File: src/rtl/meas_pkg.sv
// Shared definitions for the measurement sequencer: FSM state encoding and
// the host command bytes.
package meas_pkg;

    typedef enum logic [2:0] {
        ST_IDLE    = 3'd0,
        ST_HDR     = 3'd1,
        ST_DA_RUN  = 3'd2,
        ST_CAPTURE = 3'd3,
        ST_DUMP    = 3'd4
    } state_t;

    localparam logic [7:0] HDR_BYTE  = 8'hA5;
    localparam logic [7:0] CMD_1M    = 8'h01;
    localparam logic [7:0] CMD_5M    = 8'h02;
    localparam logic [7:0] CMD_ABORT = 8'hFF;

    // Largest of four interval lengths; sizes the shared counter.
    function automatic int max4(input int a, input int b, input int c, input int d);
        int m;
        m = a;
        if (b > m) m = b;
        if (c > m) m = c;
        if (d > m) m = d;
        return m;
    endfunction

endpackage

File: src/rtl/seq_timer.sv
// Up-counter with synchronous clear, saturation at all-ones and a terminal
// count compare against a per-state load value.
module seq_timer #(
    parameter int W = 8
) (
    input  logic         i_clk,
    input  logic         i_rst_n,
    input  logic         i_clear,
    input  logic [W-1:0] i_tc,
    output logic         o_tc_hit
);

    logic [W-1:0] r_cnt;

    // Count up from zero after each clear; hold at all-ones instead of wrapping.
    always_ff @(posedge i_clk or negedge i_rst_n) begin
        if (!i_rst_n)
            r_cnt <= '0;
        else if (i_clear)
            r_cnt <= '0;
        else if (r_cnt != '1)
            r_cnt <= r_cnt + 1'b1;
    end

    assign o_tc_hit = (r_cnt == i_tc);

endmodule

File: src/rtl/meas_seq_ctrl.sv
// Measurement command sequencer: parses header+command frames from the UART
// receiver and runs DA -> settle -> AD capture -> UART dump, with timeouts
// and a host abort.
//
// state      | meaning
// -----------+------------------------------------------------------
// IDLE   (0) | waiting for header byte
// HDR    (1) | header seen, waiting for command byte (timeout)
// DA_RUN (2) | DA running, settle interval before capture
// CAPTURE(3) | DA + AD running, waiting for cap_done (timeout)
// DUMP   (4) | UART dump of sample RAM, waiting for tx_done (timeout)
module meas_seq_ctrl
    import meas_pkg::*;
#(
    parameter int CLK_FREQ   = 50000000,
    parameter int SETTLE_CYC = 500,
    parameter int HDR_TO_CYC = 5000000,
    parameter int CAP_TO_CYC = 1000000,
    parameter int TX_TO_CYC  = 50000000
) (
    input  logic       sys_clk,
    input  logic       sys_rst_n,
    input  logic [7:0] rx_data,
    input  logic       rx_done,
    input  logic       cap_done,
    input  logic       tx_done,
    output logic       da_en,
    output logic       da_sel,
    output logic       ad_en,
    output logic       tx_en,
    output logic       busy,
    output logic       err_to,
    output logic [2:0] state_dbg
);

    localparam int CNT_MAX = max4(SETTLE_CYC, HDR_TO_CYC, CAP_TO_CYC, TX_TO_CYC);
    localparam int CNT_W   = $clog2(CNT_MAX) + 1;

    // A zero settle interval or clock frequency would make the intervals meaningless.
    if (SETTLE_CYC < 1 || CLK_FREQ < 1) begin : g_bad_param
        $error("meas_seq_ctrl: SETTLE_CYC and CLK_FREQ must be >= 1");
    end

    state_t           r_state;
    logic             r_da_en, r_da_sel, r_ad_en, r_tx_en, r_busy, r_err_to;
    logic [CNT_W-1:0] w_tc_val;
    logic             w_tc, w_leave, w_clear;
    logic             w_rx_hdr, w_rx_cmd, w_rx_abort;

    assign w_rx_hdr   = rx_done && (rx_data == HDR_BYTE);
    assign w_rx_cmd   = rx_done && ((rx_data == CMD_1M) || (rx_data == CMD_5M));
    assign w_rx_abort = rx_done && (rx_data == CMD_ABORT);

    // Terminal count for the interval belonging to the current state.
    always_comb begin
        w_tc_val = '0;
        case (r_state)
            ST_HDR:     w_tc_val = CNT_W'(HDR_TO_CYC - 1);
            ST_DA_RUN:  w_tc_val = CNT_W'(SETTLE_CYC - 1);
            ST_CAPTURE: w_tc_val = CNT_W'(CAP_TO_CYC - 1);
            ST_DUMP:    w_tc_val = CNT_W'(TX_TO_CYC - 1);
            default:    w_tc_val = '0;
        endcase
    end

    // Any event that moves the FSM restarts the counter; it is also held at zero in IDLE.
    always_comb begin
        w_leave = 1'b0;
        case (r_state)
            ST_IDLE:    w_leave = w_rx_hdr;
            ST_HDR:     w_leave = rx_done || w_tc;
            ST_DA_RUN:  w_leave = w_rx_abort || w_tc;
            ST_CAPTURE: w_leave = w_rx_abort || cap_done || w_tc;
            ST_DUMP:    w_leave = w_rx_abort || tx_done || w_tc;
            default:    w_leave = 1'b1;
        endcase
    end

    assign w_clear = w_leave || (r_state == ST_IDLE);

    seq_timer #(.W(CNT_W)) u_timer (
        .i_clk    (sys_clk),
        .i_rst_n  (sys_rst_n),
        .i_clear  (w_clear),
        .i_tc     (w_tc_val),
        .o_tc_hit (w_tc)
    );

    // Sequencer FSM with registered outputs; abort outranks success, success outranks timeout.
    always_ff @(posedge sys_clk or negedge sys_rst_n) begin
        if (!sys_rst_n) begin
            r_state  <= ST_IDLE;
            r_da_en  <= 1'b0;
            r_da_sel <= 1'b0;
            r_ad_en  <= 1'b0;
            r_tx_en  <= 1'b0;
            r_busy   <= 1'b0;
            r_err_to <= 1'b0;
        end else begin
            case (r_state)
                ST_IDLE: begin
                    if (w_rx_hdr)
                        r_state <= ST_HDR;
                end
                ST_HDR: begin
                    if (w_rx_cmd) begin
                        r_state  <= ST_DA_RUN;
                        r_da_en  <= 1'b1;
                        r_busy   <= 1'b1;
                        r_da_sel <= (rx_data == CMD_5M);
                        r_err_to <= 1'b0;
                    end else if (rx_done) begin
                        r_state <= ST_IDLE;
                    end else if (w_tc) begin
                        r_state  <= ST_IDLE;
                        r_err_to <= 1'b1;
                    end
                end
                ST_DA_RUN: begin
                    if (w_rx_abort) begin
                        r_state <= ST_IDLE;
                        r_da_en <= 1'b0;
                        r_busy  <= 1'b0;
                    end else if (w_tc) begin
                        r_state <= ST_CAPTURE;
                        r_ad_en <= 1'b1;
                    end
                end
                ST_CAPTURE: begin
                    if (w_rx_abort || (w_tc && !cap_done)) begin
                        r_state <= ST_IDLE;
                        r_da_en <= 1'b0;
                        r_ad_en <= 1'b0;
                        r_busy  <= 1'b0;
                        if (!w_rx_abort)
                            r_err_to <= 1'b1;
                    end else if (cap_done) begin
                        r_state <= ST_DUMP;
                        r_da_en <= 1'b0;
                        r_ad_en <= 1'b0;
                        r_tx_en <= 1'b1;
                    end
                end
                ST_DUMP: begin
                    if (w_rx_abort || tx_done || w_tc) begin
                        r_state <= ST_IDLE;
                        r_tx_en <= 1'b0;
                        r_busy  <= 1'b0;
                        if (!w_rx_abort && !tx_done)
                            r_err_to <= 1'b1;
                    end
                end
                default: begin
                    r_state <= ST_IDLE;
                    r_da_en <= 1'b0;
                    r_ad_en <= 1'b0;
                    r_tx_en <= 1'b0;
                    r_busy  <= 1'b0;
                end
            endcase
        end
    end

    assign da_en     = r_da_en;
    assign da_sel    = r_da_sel;
    assign ad_en     = r_ad_en;
    assign tx_en     = r_tx_en;
    assign busy      = r_busy;
    assign err_to    = r_err_to;
    assign state_dbg = r_state;

endmodule

File: config.mk
export PLATFORM = ihp-sg13g2
export DESIGN_NAME = meas_seq_ctrl
export DESIGN_NICKNAME = d
export VERILOG_FILES = /design/src/rtl/meas_pkg.sv /design/src/rtl/seq_timer.sv /design/src/rtl/meas_seq_ctrl.sv
export SDC_FILE = /design/constraint.sdc
export NUM_CORES = 1
export LEC_CHECK = 0
export ABC_CLOCK_PERIOD_IN_PS = 2009
export BUFFER_PORTS_ARGS = -buffer_cell sg13g2_buf_2
export CAP_MARGIN = 40
export CELL_PAD_IN_SITES_DETAIL_PLACEMENT = 1
export CELL_PAD_IN_SITES_GLOBAL_PLACEMENT = 2
export CORE_ASPECT_RATIO = 1.1
export CORE_MARGIN = 22
export CORE_UTILIZATION = 30
export CTS_BUF_LIST = sg13g2_buf_8
export DETAILED_ROUTE_END_ITERATION = 8
export GPL_TIMING_DRIVEN = 0
export PLACE_DENSITY = 0.64
export SYNTH_ARGS = -nofsm -noshare
export SYNTH_HDL_FRONTEND = slang
export SYNTH_SLANG_ARGS = --single-unit
File: constraint.sdc
create_clock -name sys_clk -period 2.01 [get_ports sys_clk]
set_clock_uncertainty 0.05 [all_clocks]
set_input_delay 0.201 -clock sys_clk [delete_from_list [all_inputs] [get_ports sys_clk]]
set_output_delay 0.201 -clock sys_clk [all_outputs]
set_load 0.03 [all_outputs]
==> results of run 1 <==
metal layers:
metal | GRT usage, % | share of wire, %
Metal2 | 14.42 | 53
Metal3 | 8.836 | 45
Metal4 | 0.2043 | 2.5
Metal5 | 0 | 0
state kept, by name, summed over array words and instances, names as in the netlist:
register,count
u_timer.r_cnt,27
state_dbg,3
ad_en,1
busy,1
da_en,1
da_sel,1
err_to,1
tx_en,1
logic make-up (layout without fill, tap and decap cells):
kind of cell,after synthesis,count (layout),share of synthesized area [%]
AOI/OAI and AO/OA,44,44,10.05
xor gates and xnor gates,19,19,6.187
buffers and inverters,31,94,8.384
DFF,36,36,39.56
muxes,1,1,0.4070
and+or+nand+nor,163,163,35.41
through the flow:
step	area (sq um)	hold slack, ns
floorplan	4458	0.2244
global placement	4648	0.2317
detailed placement	4786	0.2374
CTS	5084	0.1827
global route	5131	0.1776
finish	5131	0.1982
cell type report:
class	count	area (sq um)
clock buffers	9	212.3
inverters	13	70.76
fillers	1054	9299
clock inverters	4	21.77
plain buffers	18	303.0
multi-input cells	227	2321
flip-flops and latches	36	1764
repair buffers	50	439.1
repair_timing:
action / CTS / global route
gates resized for setup: 9 / 4
setup buffers: 6 / 4
setup endpoints to repair: 34 / 24
hold buffers: 0 / 0
pin swaps: 4 / 4
worst paths after layout:
kind / startpoint / endpoint / depth (start not counted) / slack [ns]
max in group asynchronous: sys_rst_n / u_timer.r_cnt[18]$_DFFE_PN0P_ / 4 / 0.96
worst min-delay path: tx_done / tx_en$_DFFE_PN0P_ / 4 / 0.20
min in group asynchronous: sys_rst_n / state_dbg[1]$_DFFE_PN0P_ / 2 / 0.36
worst max register to register: state_dbg[0]$_DFFE_PN0P_ / u_timer.r_cnt[24]$_DFFE_PN0P_ / 15 / 0.16
worst min register to register: err_to$_DFFE_PN0P_ / err_to$_DFFE_PN0P_ / 2 / 0.24
worst max-delay path: state_dbg[0]$_DFFE_PN0P_ / u_timer.r_cnt[24]$_DFFE_PN0P_ / 15 / 0.16
power groups by stage:
stage | combinational, uW | sequential [uW] | clock, uW
2_1_floorplan | 86.1 | 980 | 0
3_3_place_gp | 136 | 977 | 0
3_5_place_dp | 147 | 977 | 0
4_1_cts | 155 | 968 | 573
5_1_grt | 169 | 968 | 603
6_report | 156 | 969 | 554
cells in the final DEF (no fill, tap or decap), types with 6 or more instances in the layout:
cell,instances
nor4_1,10
o21ai_1,18
buf_2,34
dfrbpq_1,36
and4_1,8
nand2b_1,10
inv_1,17
xor2_1,11
nand4_1,20
nor3_1,37
buf_1,23
buf_8,14
nor2_1,14
a21o_1,7
and2_1,8
nor2b_1,6
nand3_1,24
xnor2_1,8
a21oi_1,12
nand2_1,11
tightest hold or removal path, delay by kind of cell:
| family | cells | cell delay, ns |
|---|---|---|
| buffers and inverters | 2 | 0.09 |
| AOI/OAI and AO/OA | 1 | 0.05 |
| and+or+nand+nor | 1 | 0.04 |
==> reports/summary.txt, run 1 <==
ANT nets after route = 0
number of cells after detailed placement = 334
wire length of the first global-routing pass = 17.05 mm
gp weighted congestion = 0.5166
Longest Clk Path Bufs = 2
global-route usage over all layers = 5.673%
top post-synthesis cells by area = dfrbpq_1 40%, nor3_1 7.5%, nand4_1 4.9%, nand3_1 4.9%, o21ai_1 3.7%
synthesis-to-layout area growth = 15.10%
predominant post-synthesis flop cell = dfrbpq_1
slowest cell delay on critical path = 0.22 ns
detailed placement HPWL = 8.523 mm
number of input and output port buffers inserted = 21
total length of routed Metal4 wires = 279 microns
Vias = 2418
total buffers and inverters traversed by the critical path = 9
#FFs+latches synth = 36
switching power share of the total = 17.96%
LEAKAGE = 0.5727 uW
final setup margin = 0.1633 ns
P_int = 1376 uW
Min Clock Period, post-route = 1.847 ns
number of iterations in the first detailed-routing pass = 4
number of antenna diodes = 0
Die Wd = 160.2 microns
Crit path required time = 2.01 ns
Flop pwr share = 57.7%
max-slew violation count = 0
H-Tree Depth = 3
crit path capture type = flop
class of the tightest hold or removal check = in -> reg
critical path fanouts, max = 8
number of hold violations in the final report = 0
insertion delay of the later-clocked pin in the worst-skew pair = 0.18 ns
Die Span Y = 171.9 microns
Clock power frac = 33.0%
headroom to the max-slew limit = 80.00%
fin nets = 368
ratio of routed vias to standard cells = 6.773
Initial Utilization = 30.89%
post-synth design cell area = 4458 sq um
Post-Synthesis Net Count = 307
number of DRC violations after detailed routing = 0
switching power = 301.4 uW
slowest stage cell on the critical path = dfrbpq_1
Final Core Density = 35.56%
CTS Root Cell = buf_8
status = finished, final reports clean
startpoint type of the worst setup path = flop
worst-case setup slack after placement = -0.4533 ns
worst ir drop on vdd = 3.837 mV
portion of the clock cycle consumed by the worst path in the final layout = 91.87%
Clk pin slew, worst setup/hold paths = 0.03 ns
Sum Neg Setup Slack = 0 ns
CP Cell Sequence = buf_16 > buf_2 > buf_8 > buf_4 > o21ai_1 > buf_1 > nand3_1 > nand3_1 > a221oi_1 > buf_2 > and3_1 > buf_8 > buf_8 > buf_2 > nor3_1
final routed wire length divided by cell count = 30.94 microns
area of the die = 27540 sq um
class of the most critical setup path = reg -> reg
number of warning messages in the yosys log = 1
TritonCTS clock tree = built
drt first-iter violations = 125
setup repair after global routing missed its margin = no
Cell variety after synth = 32
total power after layout = 1679 uW
number of instances in the synthesized netlist = 294
Metal2 wire length = 5.831 mm
max-fanout violation count = 0
inserted tap cell count = 0
arrival time reported for the critical path endpoint = 1.85 ns
average footprint of a synthesized cell = 15.16 sq um
Placement Rows = 33
via count of the first global-routing pass = 2505
total grt overflow = 0
PwrDens = 327.1 nW/um^2
number of ports placed on the die boundary = 22
area of the core = 14430 sq um
maximum clock frequency = 0.5415 GHz
slew of the pin with the lowest slew margin = 0.5016 ns
count of clock tree sinks = 36
Max-cap violations = 0
wire length on Metal3 = 4.936 mm
most instantiated cells after synthesis = 37 x nor3_1, 36 x dfrbpq_1, 24 x nand3_1
pin count of the biggest net entering global routing = 9
share of Yosys cell area claimed by the top area cell type = 39.56%
dominant cell type by area after synthesis = dfrbpq_1
CTS buffer count = 9
wire length reported by the detailed router = 11.05 mm
fraction of final layout cells sized beyond drive strength 1 = 16.25%
total of endpoints with negative setup slack in the final report = 0
post-synthesis sequential area ratio = 39.56%
power share of the combinational group = 9.3%
final instance count without filler cells = 357
Top delay family on crit path = buffers and inverters
most frequent cell after synthesis = nor3_1
number of antenna violations at the first check in global routing = 0
Power figures use the tool's default switching activity.
==> inputs of run 2 (changes only) <==
Settings changed: ABC_CLOCK_PERIOD_IN_PS 2009 to 1550, PLACE_DENSITY 0.64 to 0.66.
Clock period 2.01 ns to 1.55 ns, I/O delays scaled along.
==> run 2 against run 1 <==
Sequential power increased by 30%. Via count grew 4.6%. Die area unchanged. Sequential cell count unchanged. Final cell count increased by 9.0%. Cell area rose by 12%. Highest routed layer unchanged.
==> reports/summary.txt, run 2 (synthesis gave the netlist of run 1 again) <==
register with the most flip-flops = u_timer.r_cnt
worst ir drop on vdd = 8.862 mV (+130%)
area taken by multi-input logic gates = 2419 sq um (+4.2%)
Worst Hold Launch = tx_done
class of the tightest hold or removal check = in -> reg
highest-count cells in the layout ignoring fill and taps = 43 x buf_1, 33 x nor3_1, 31 x buf_2, 24 x nand3_1, 24 x dfrbpq_1
fin nets = 397 (+7.9%)
portion of the clock cycle consumed by the worst path in the final layout = 97.92% (+6.0 points)
R2R cell count = 11 (-4)
final routed wire length divided by cell count = 30.22 microns (-2.3%)
total of endpoints with negative setup slack in the final report = 0 (unchanged)
Sum Neg Setup Slack = 0 ns (unchanged)
launch instance of the worst register-to-register path = state_dbg[1]$_DFFE_PN0P_
worst-case setup slack after placement = -0.8552 ns (-0.4019 ns)
setup repair after global routing missed its margin = yes
switching power share of the total = 18.69% (+0.74 points)
total stage count of the critical path = 11 (-4)
Cells on Worst Hold Path = 4 (unchanged)
switching power = 423.2 uW (+40%)
drt first-iter violations = 93 (-26%)
most common cell after layout, fill and taps aside = buf_1
critical path fanouts, max = 4 (-4)
arrival time reported for the critical path endpoint = 1.53 ns (-0.32 ns)
count of clock tree sinks = 36 (unchanged)
worst setup path startpoint = state_dbg[1]$_DFFE_PN0P_
number of iterations in the first detailed-routing pass = 4 (unchanged)
Initial Utilization = 30.89% (unchanged)
power share of the combinational group = 11.4% (+2.1 points)
Die Wd = 160.2 microns (unchanged)
status = finished, final reports clean
gp weighted congestion = 0.5070 (-1.9%)
crit path capture type = flop
maximum clock frequency = 0.6589 GHz (+22%)
LEAKAGE = 0.5422 uW (-5.3%)
area of the die = 27540 sq um (unchanged)
max-fanout violation count = 0 (unchanged)
ratio of routed vias to standard cells = 6.501 (-4.0%)
CP Cell Sequence = buf_2 > nand2b_1 > nor3_1 > or4_1 > a221oi_1 > buf_2 > and3_1 > buf_8 > buf_16 > buf_1 > o21ai_1
number of antenna diodes = 0 (unchanged)
Min Clock Period, post-route = 1.518 ns (-0.3289 ns)
Top delay family on crit path = buffers and inverters
headroom to the max-slew limit = 89.49% (+9.5 points)
register area = 1785 sq um (+1.2%)
pin count of the biggest net entering global routing = 9 (unchanged)
synthesis-to-layout area growth = 28.41%
class of the most critical setup path = reg -> reg
wire length of the first global-routing pass = 18.19 mm (+6.7%)
number of input and output port buffers inserted = 21 (unchanged)
wire length on Metal3 = 4.782 mm (-3.1%)
number of hold violations in the final report = 0 (unchanged)
Clock power frac = 33.0% (about the same)
P_int = 1840 uW (+34%)
slowest stage cell on the critical path = dfrbpq_2
CTS buffer count = 9 (unchanged)
Die Span Y = 171.9 microns (unchanged)
number of flip-flops in the largest register = 27 (unchanged)
detailed placement HPWL = 8.452 mm (-0.84%)
total buffers and inverters traversed by the critical path = 5 (-4)
Crit path top cell by count = buf_2
Metal2 wire length = 6.697 mm (+15%)
startpoint type of the worst setup path = flop
CTS Root Cell = buf_8
via count of the first global-routing pass = 2692 (+7.5%)
slew of the pin with the lowest slew margin = 0.2634 ns (-0.2381 ns)
Placement Rows = 33 (unchanged)
number of DRC violations after detailed routing = 0 (unchanged)
total length of routed Metal4 wires = 276 microns (-1.1%)
inserted tap cell count = 0 (unchanged)
number of ports placed on the die boundary = 22 (unchanged)
insertion delay of the later-clocked pin in the worst-skew pair = 0.17 ns (about the same)
fraction of final layout cells sized beyond drive strength 1 = 23.65% (+7.4 points)
Vias = 2529 (+4.6%)
global-route usage over all layers = 5.961% (+0.29 points)
Crit path required time = 1.56 ns (-0.45 ns)
fill count = 1045 (-0.85%)
Flop pwr share = 55.6% (-2.1 points)
total grt overflow = 0 (unchanged)
Clk pin slew, worst setup/hold paths = 0.03 ns (about the same)
final setup margin = 0.03228 ns (-0.1311 ns)
number of hold buffers added after CTS = 0 (unchanged)
top layer in use = Metal4
wire length reported by the detailed router = 11.76 mm (+6.4%)
PwrDens = 395.4 nW/um^2 (+21%)
TritonCTS clock tree = built
H-Tree Depth = 3 (unchanged)
area of the core = 14430 sq um (unchanged)
number of antenna violations at the first check in global routing = 0 (unchanged)
max-slew violation count = 0 (unchanged)
slowest cell delay on critical path = 0.20 ns (-0.02 ns)
ANT nets after route = 0 (unchanged)
Longest Clk Path Bufs = 2 (unchanged)
Max-cap violations = 0 (unchanged)
## run 2: changes by cell type in the layout (fill, tap and decap cells not counted), moves of 4 or more
cell / delta
buf_1: +20
buf_8: +8
dfrbpq_1: -12
dfrbpq_2: +12
nor3_1: -4
nor3_2: +4
nor4_1: -5
nor4_2: +5
## run 2: final cells by class
class / count / area share, %
inverter: 13 / 1.236
buffer: 16 / 5.166
timing repair buffer: 81 / 15.78
clock buffer: 9 / 3.708
multi-input combinational: 227 / 42.25
sequential: 36 / 31.19
clock inverter: 7 / 0.6656
## run 2: metrics by stage
stage,hold slack [ns],instances,util (%),cell area (sq um),total power (uW)
4_1_cts,0.1421,374,38.24,5518,2266
6_report,0.1496,389,39.67,5724,2264
3_3_place_gp,0.2368,315,32.24,4652,1442
2_1_floorplan,0.2020,294,-,4462,1383
5_1_grt,0.1539,389,39.67,5724,2339
3_5_place_dp,0.2359,334,33.20,4790,1455
## run 2: what timing repair did
action / in CTS / in global routing
setup endpoints to repair: 36 / 35
pin swaps: 12 / 21
gates resized for setup: 47 / 25
setup buffers: 26 / 19
## run 2: worst min-delay path: stages
cell and delay, ns:
buf_2 0.05, inv_1 0.04, nand4_1 0.04, o21ai_1 0.05
## run 2: layer usage
metal / vias up / global-route usage [%]
Metal2: 1205 / 15.97
Metal1: 1296 / -
Metal4: 0 / 0.2895
Metal3: 28 / 8.622
Metal5: - / 0
## run 2: power groups by stage
stage | Combinational, uW | Sequential, uW | Clock (uW)
6_report | 259 | 1260 | 747
5_1_grt | 277 | 1260 | 804
4_1_cts | 258 | 1260 | 753
3_5_place_dp | 188 | 1270 | 0
3_3_place_gp | 174 | 1270 | 0
2_1_floorplan | 112 | 1270 | 0
## run 2: final timing paths
kind	endpoint	slack, ns
max reg2reg	busy$_DFFE_PN0P_	0.03
max in group asynchronous	u_timer.r_cnt[5]$_DFFE_PN0P_	0.58
min in group asynchronous	u_timer.r_cnt[7]$_DFFE_PN0P_	0.28
min	tx_en$_DFFE_PN0P_	0.15
min reg2reg	err_to$_DFFE_PN0P_	0.24
max	busy$_DFFE_PN0P_	0.03
==> inputs of run 3 (changes only) <==
Settings changed: ABC_CLOCK_PERIOD_IN_PS 1550 to 1890, PLACE_DENSITY 0.66 to 0.64.
Clock period 1.55 ns to 1.89 ns, I/O delays scaled along.
==> run 3 against run 2 <==
Routed wire length fell by 4.9%. Largest power group unchanged. Largest cell class unchanged. Clock-buffer cell count stayed put. Via count is 3.0% lower. Non-clock buffer count shrank 25.
==> reports/summary.txt, run 3 (synthesis gave the netlist of run 1 again) <==
status = finished, final reports clean
number of input and output port buffers inserted = 21 (unchanged)
fraction of final layout cells sized beyond drive strength 1 = 17.73% (-5.9 points)
Die Span Y = 171.9 microns (unchanged)
startpoint type of the worst setup path = flop
total buffers and inverters traversed by the critical path = 8 (+3)
via count of the first global-routing pass = 2518 (-6.5%)
ANT nets after route = 0 (unchanged)
final routed wire length divided by cell count = 30.98 microns (+2.5%)
worst setup path startpoint = state_dbg[0]$_DFFE_PN0P_
area of the die = 27540 sq um (unchanged)
number of flip-flops in the largest register = 27 (unchanged)
Clock power frac = 32.7% (-0.3 points)
headroom to the max-slew limit = 80.21% (-9.3 points)
total of endpoints with negative setup slack in the final report = 0 (unchanged)
area of the core = 14430 sq um (unchanged)
PwrDens = 344.9 nW/um^2 (-13%)
ratio of routed vias to standard cells = 6.798 (+4.6%)
gp weighted congestion = 0.5166 (+1.9%)
power share of the combinational group = 10.2% (-1.2 points)
fin nets = 372 (-6.3%)
Crit path required time = 1.90 ns (+0.34 ns)
Worst Hold Launch = tx_done
synthesis-to-layout area growth = 17.38%
slowest cell delay on critical path = 0.20 ns (about the same)
slew of the pin with the lowest slew margin = 0.4962 ns (+0.2328 ns)
number of DRC violations after detailed routing = 0 (unchanged)
number of iterations in the first detailed-routing pass = 4 (unchanged)
class of the tightest hold or removal check = in -> reg
inserted tap cell count = 0 (unchanged)
switching power = 323.6 uW (-24%)
class of the most critical setup path = reg -> reg
wire length of the first global-routing pass = 17.05 mm (-6.3%)
critical path fanouts, max = 8 (+4)
Clk pin slew, worst setup/hold paths = 0.03 ns (about the same)
insertion delay of the later-clocked pin in the worst-skew pair = 0.18 ns (about the same)
final instance count without filler cells = 361 (-7.2%)
launch instance of the worst register-to-register path = state_dbg[0]$_DFFE_PN0P_
drt first-iter violations = 178 (+91%)
slowest stage cell on the critical path = dfrbpq_2
TritonCTS clock tree = built
most common cell after layout, fill and taps aside = nor3_1
portion of the clock cycle consumed by the worst path in the final layout = 91.56% (-6.4 points)
pin count of the biggest net entering global routing = 9 (unchanged)
detailed placement HPWL = 8.523 mm (+0.84%)
highest-count cells in the layout ignoring fill and taps = 36 x nor3_1, 34 x dfrbpq_1, 31 x buf_2, 25 x buf_1, 24 x nand3_1
P_int = 1480 uW (-20%)
Placement Rows = 33 (unchanged)
Sum Neg Setup Slack = 0 ns (unchanged)
Die Wd = 160.2 microns (unchanged)
Min Clock Period, post-route = 1.731 ns (+0.2128 ns)
number of cells after detailed placement = 334 (unchanged)
LEAKAGE = 0.5669 uW (+4.6%)
total grt overflow = 0 (unchanged)
CTS Root Cell = buf_8
maximum clock frequency = 0.5778 GHz (-12%)
arrival time reported for the critical path endpoint = 1.74 ns (+0.21 ns)
setup repair after global routing missed its margin = no
Longest Clk Path Bufs = 2 (unchanged)
CP Cell Sequence = buf_16 > buf_4 > buf_8 > buf_4 > o21ai_1 > a21o_1 > nand3_1 > a221oi_1 > buf_2 > and3_1 > buf_8 > buf_16 > buf_8 > o21ai_1
max-fanout violation count = 0 (unchanged)
switching power share of the total = 17.93% (-0.76 points)
number of antenna diodes = 0 (unchanged)
number of antenna violations at the first check in global routing = 0 (unchanged)
register with the most flip-flops = u_timer.r_cnt
Flop pwr share = 57.1% (+1.5 points)
Max-cap violations = 0 (unchanged)
global-route usage over all layers = 5.684% (-0.28 points)
crit path capture type = flop
number of hold violations in the final report = 0 (unchanged)
count of clock tree sinks = 36 (unchanged)
Initial Utilization = 30.89% (unchanged)
Top delay family on crit path = buffers and inverters
Vias = 2454 (-3.0%)
max-slew violation count = 0 (unchanged)
worst ir drop on vdd = 7.182 mV (-19%)
CTS buffer count = 9 (unchanged)
Crit path top cell by count = buf_8
H-Tree Depth = 3 (unchanged)
number of ports placed on the die boundary = 22 (unchanged)
wire length reported by the detailed router = 11.18 mm (-4.9%)
[run 3: cell types whose count changed in the layout (fill, tap and decap cells not counted), moves of 5 or more]
cell      previous run  this run
nor4_1               5        10
buf_1               43        25
dfrbpq_1            24        34
dfrbpq_2            12         2
nor4_2               5         0
buf_8               22        17
[run 3: stage by stage]
step	util [%]	total power (uW)	worst slack [ns]	hold WS [ns]	cell area [sq um]
3_5_place_dp	33.17	1195	-0.5733	0.2374	4786
6_report	36.26	1805	0.1594	0.1849	5233
3_3_place_gp	32.21	1184	0.01336	0.2317	4648
4_1_cts	35.42	1808	0.004285	0.1707	5111
5_1_grt	36.26	1870	0.01327	0.1656	5233
2_1_floorplan	-	1134	0.3153	0.2244	4458
[run 3: layout make-up]
type | count | area (sq um)
flip-flops and latches | 36 | 1767
repair buffers | 54 | 526.2
plain buffers | 18 | 303.0
clock inverters | 4 | 21.77
fillers | 1053 | 9197
multi-input cells | 227 | 2332
inverters | 13 | 70.76
clock buffers | 9 | 212.3
[run 3: tightest hold or removal path: cells and delay by family]
kind / cells / cell delay (ns)
AOI/OAI and AO/OA: 1 / 0.05
buffers and inverters: 2 / 0.09
and+or+nand+nor: 1 / 0.04
[run 3: routing by layer]
layer | wire length (microns) | up-vias | GRT usage [%]
Metal4 | 310 | 0 | 0.2043
Metal5 | 0 | - | 0
Metal1 | - | 1233 | -
Metal2 | 5963 | 1176 | 14.52
Metal3 | 4910 | 45 | 8.798
[run 3: what timing repair did]
action                     CTS  global route
pin swaps                    6             6
hold buffers                 0             0
gates resized for setup     12            14
setup endpoints to repair   35            33
setup buffers                8             6
cloned                       0             0
[run 3: path summary, 6_finish.rpt]
kind / depth (start not counted) / endpoint / slack [ns]
max: 14 / tx_en$_DFFE_PN0P_ / 0.16
min: 4 / tx_en$_DFFE_PN0P_ / 0.18
max reg2reg: 14 / tx_en$_DFFE_PN0P_ / 0.16
min reg2reg: 2 / err_to$_DFFE_PN0P_ / 0.24
max in group asynchronous: 4 / u_timer.r_cnt[13]$_DFFE_PN0P_ / 0.86
min in group asynchronous: 2 / state_dbg[0]$_DFFE_PN0P_ / 0.35
[run 3: power by group through the flow]
stage                     clock network [uW]  logic, uW  registers [uW]
after global routing                     641        199            1030
after floorplan                            0       91.6            1040
after CTS                                609        169            1030
final                                    590        184            1030
after detailed placement                   0        156            1040
after global placement                     0        144            1040
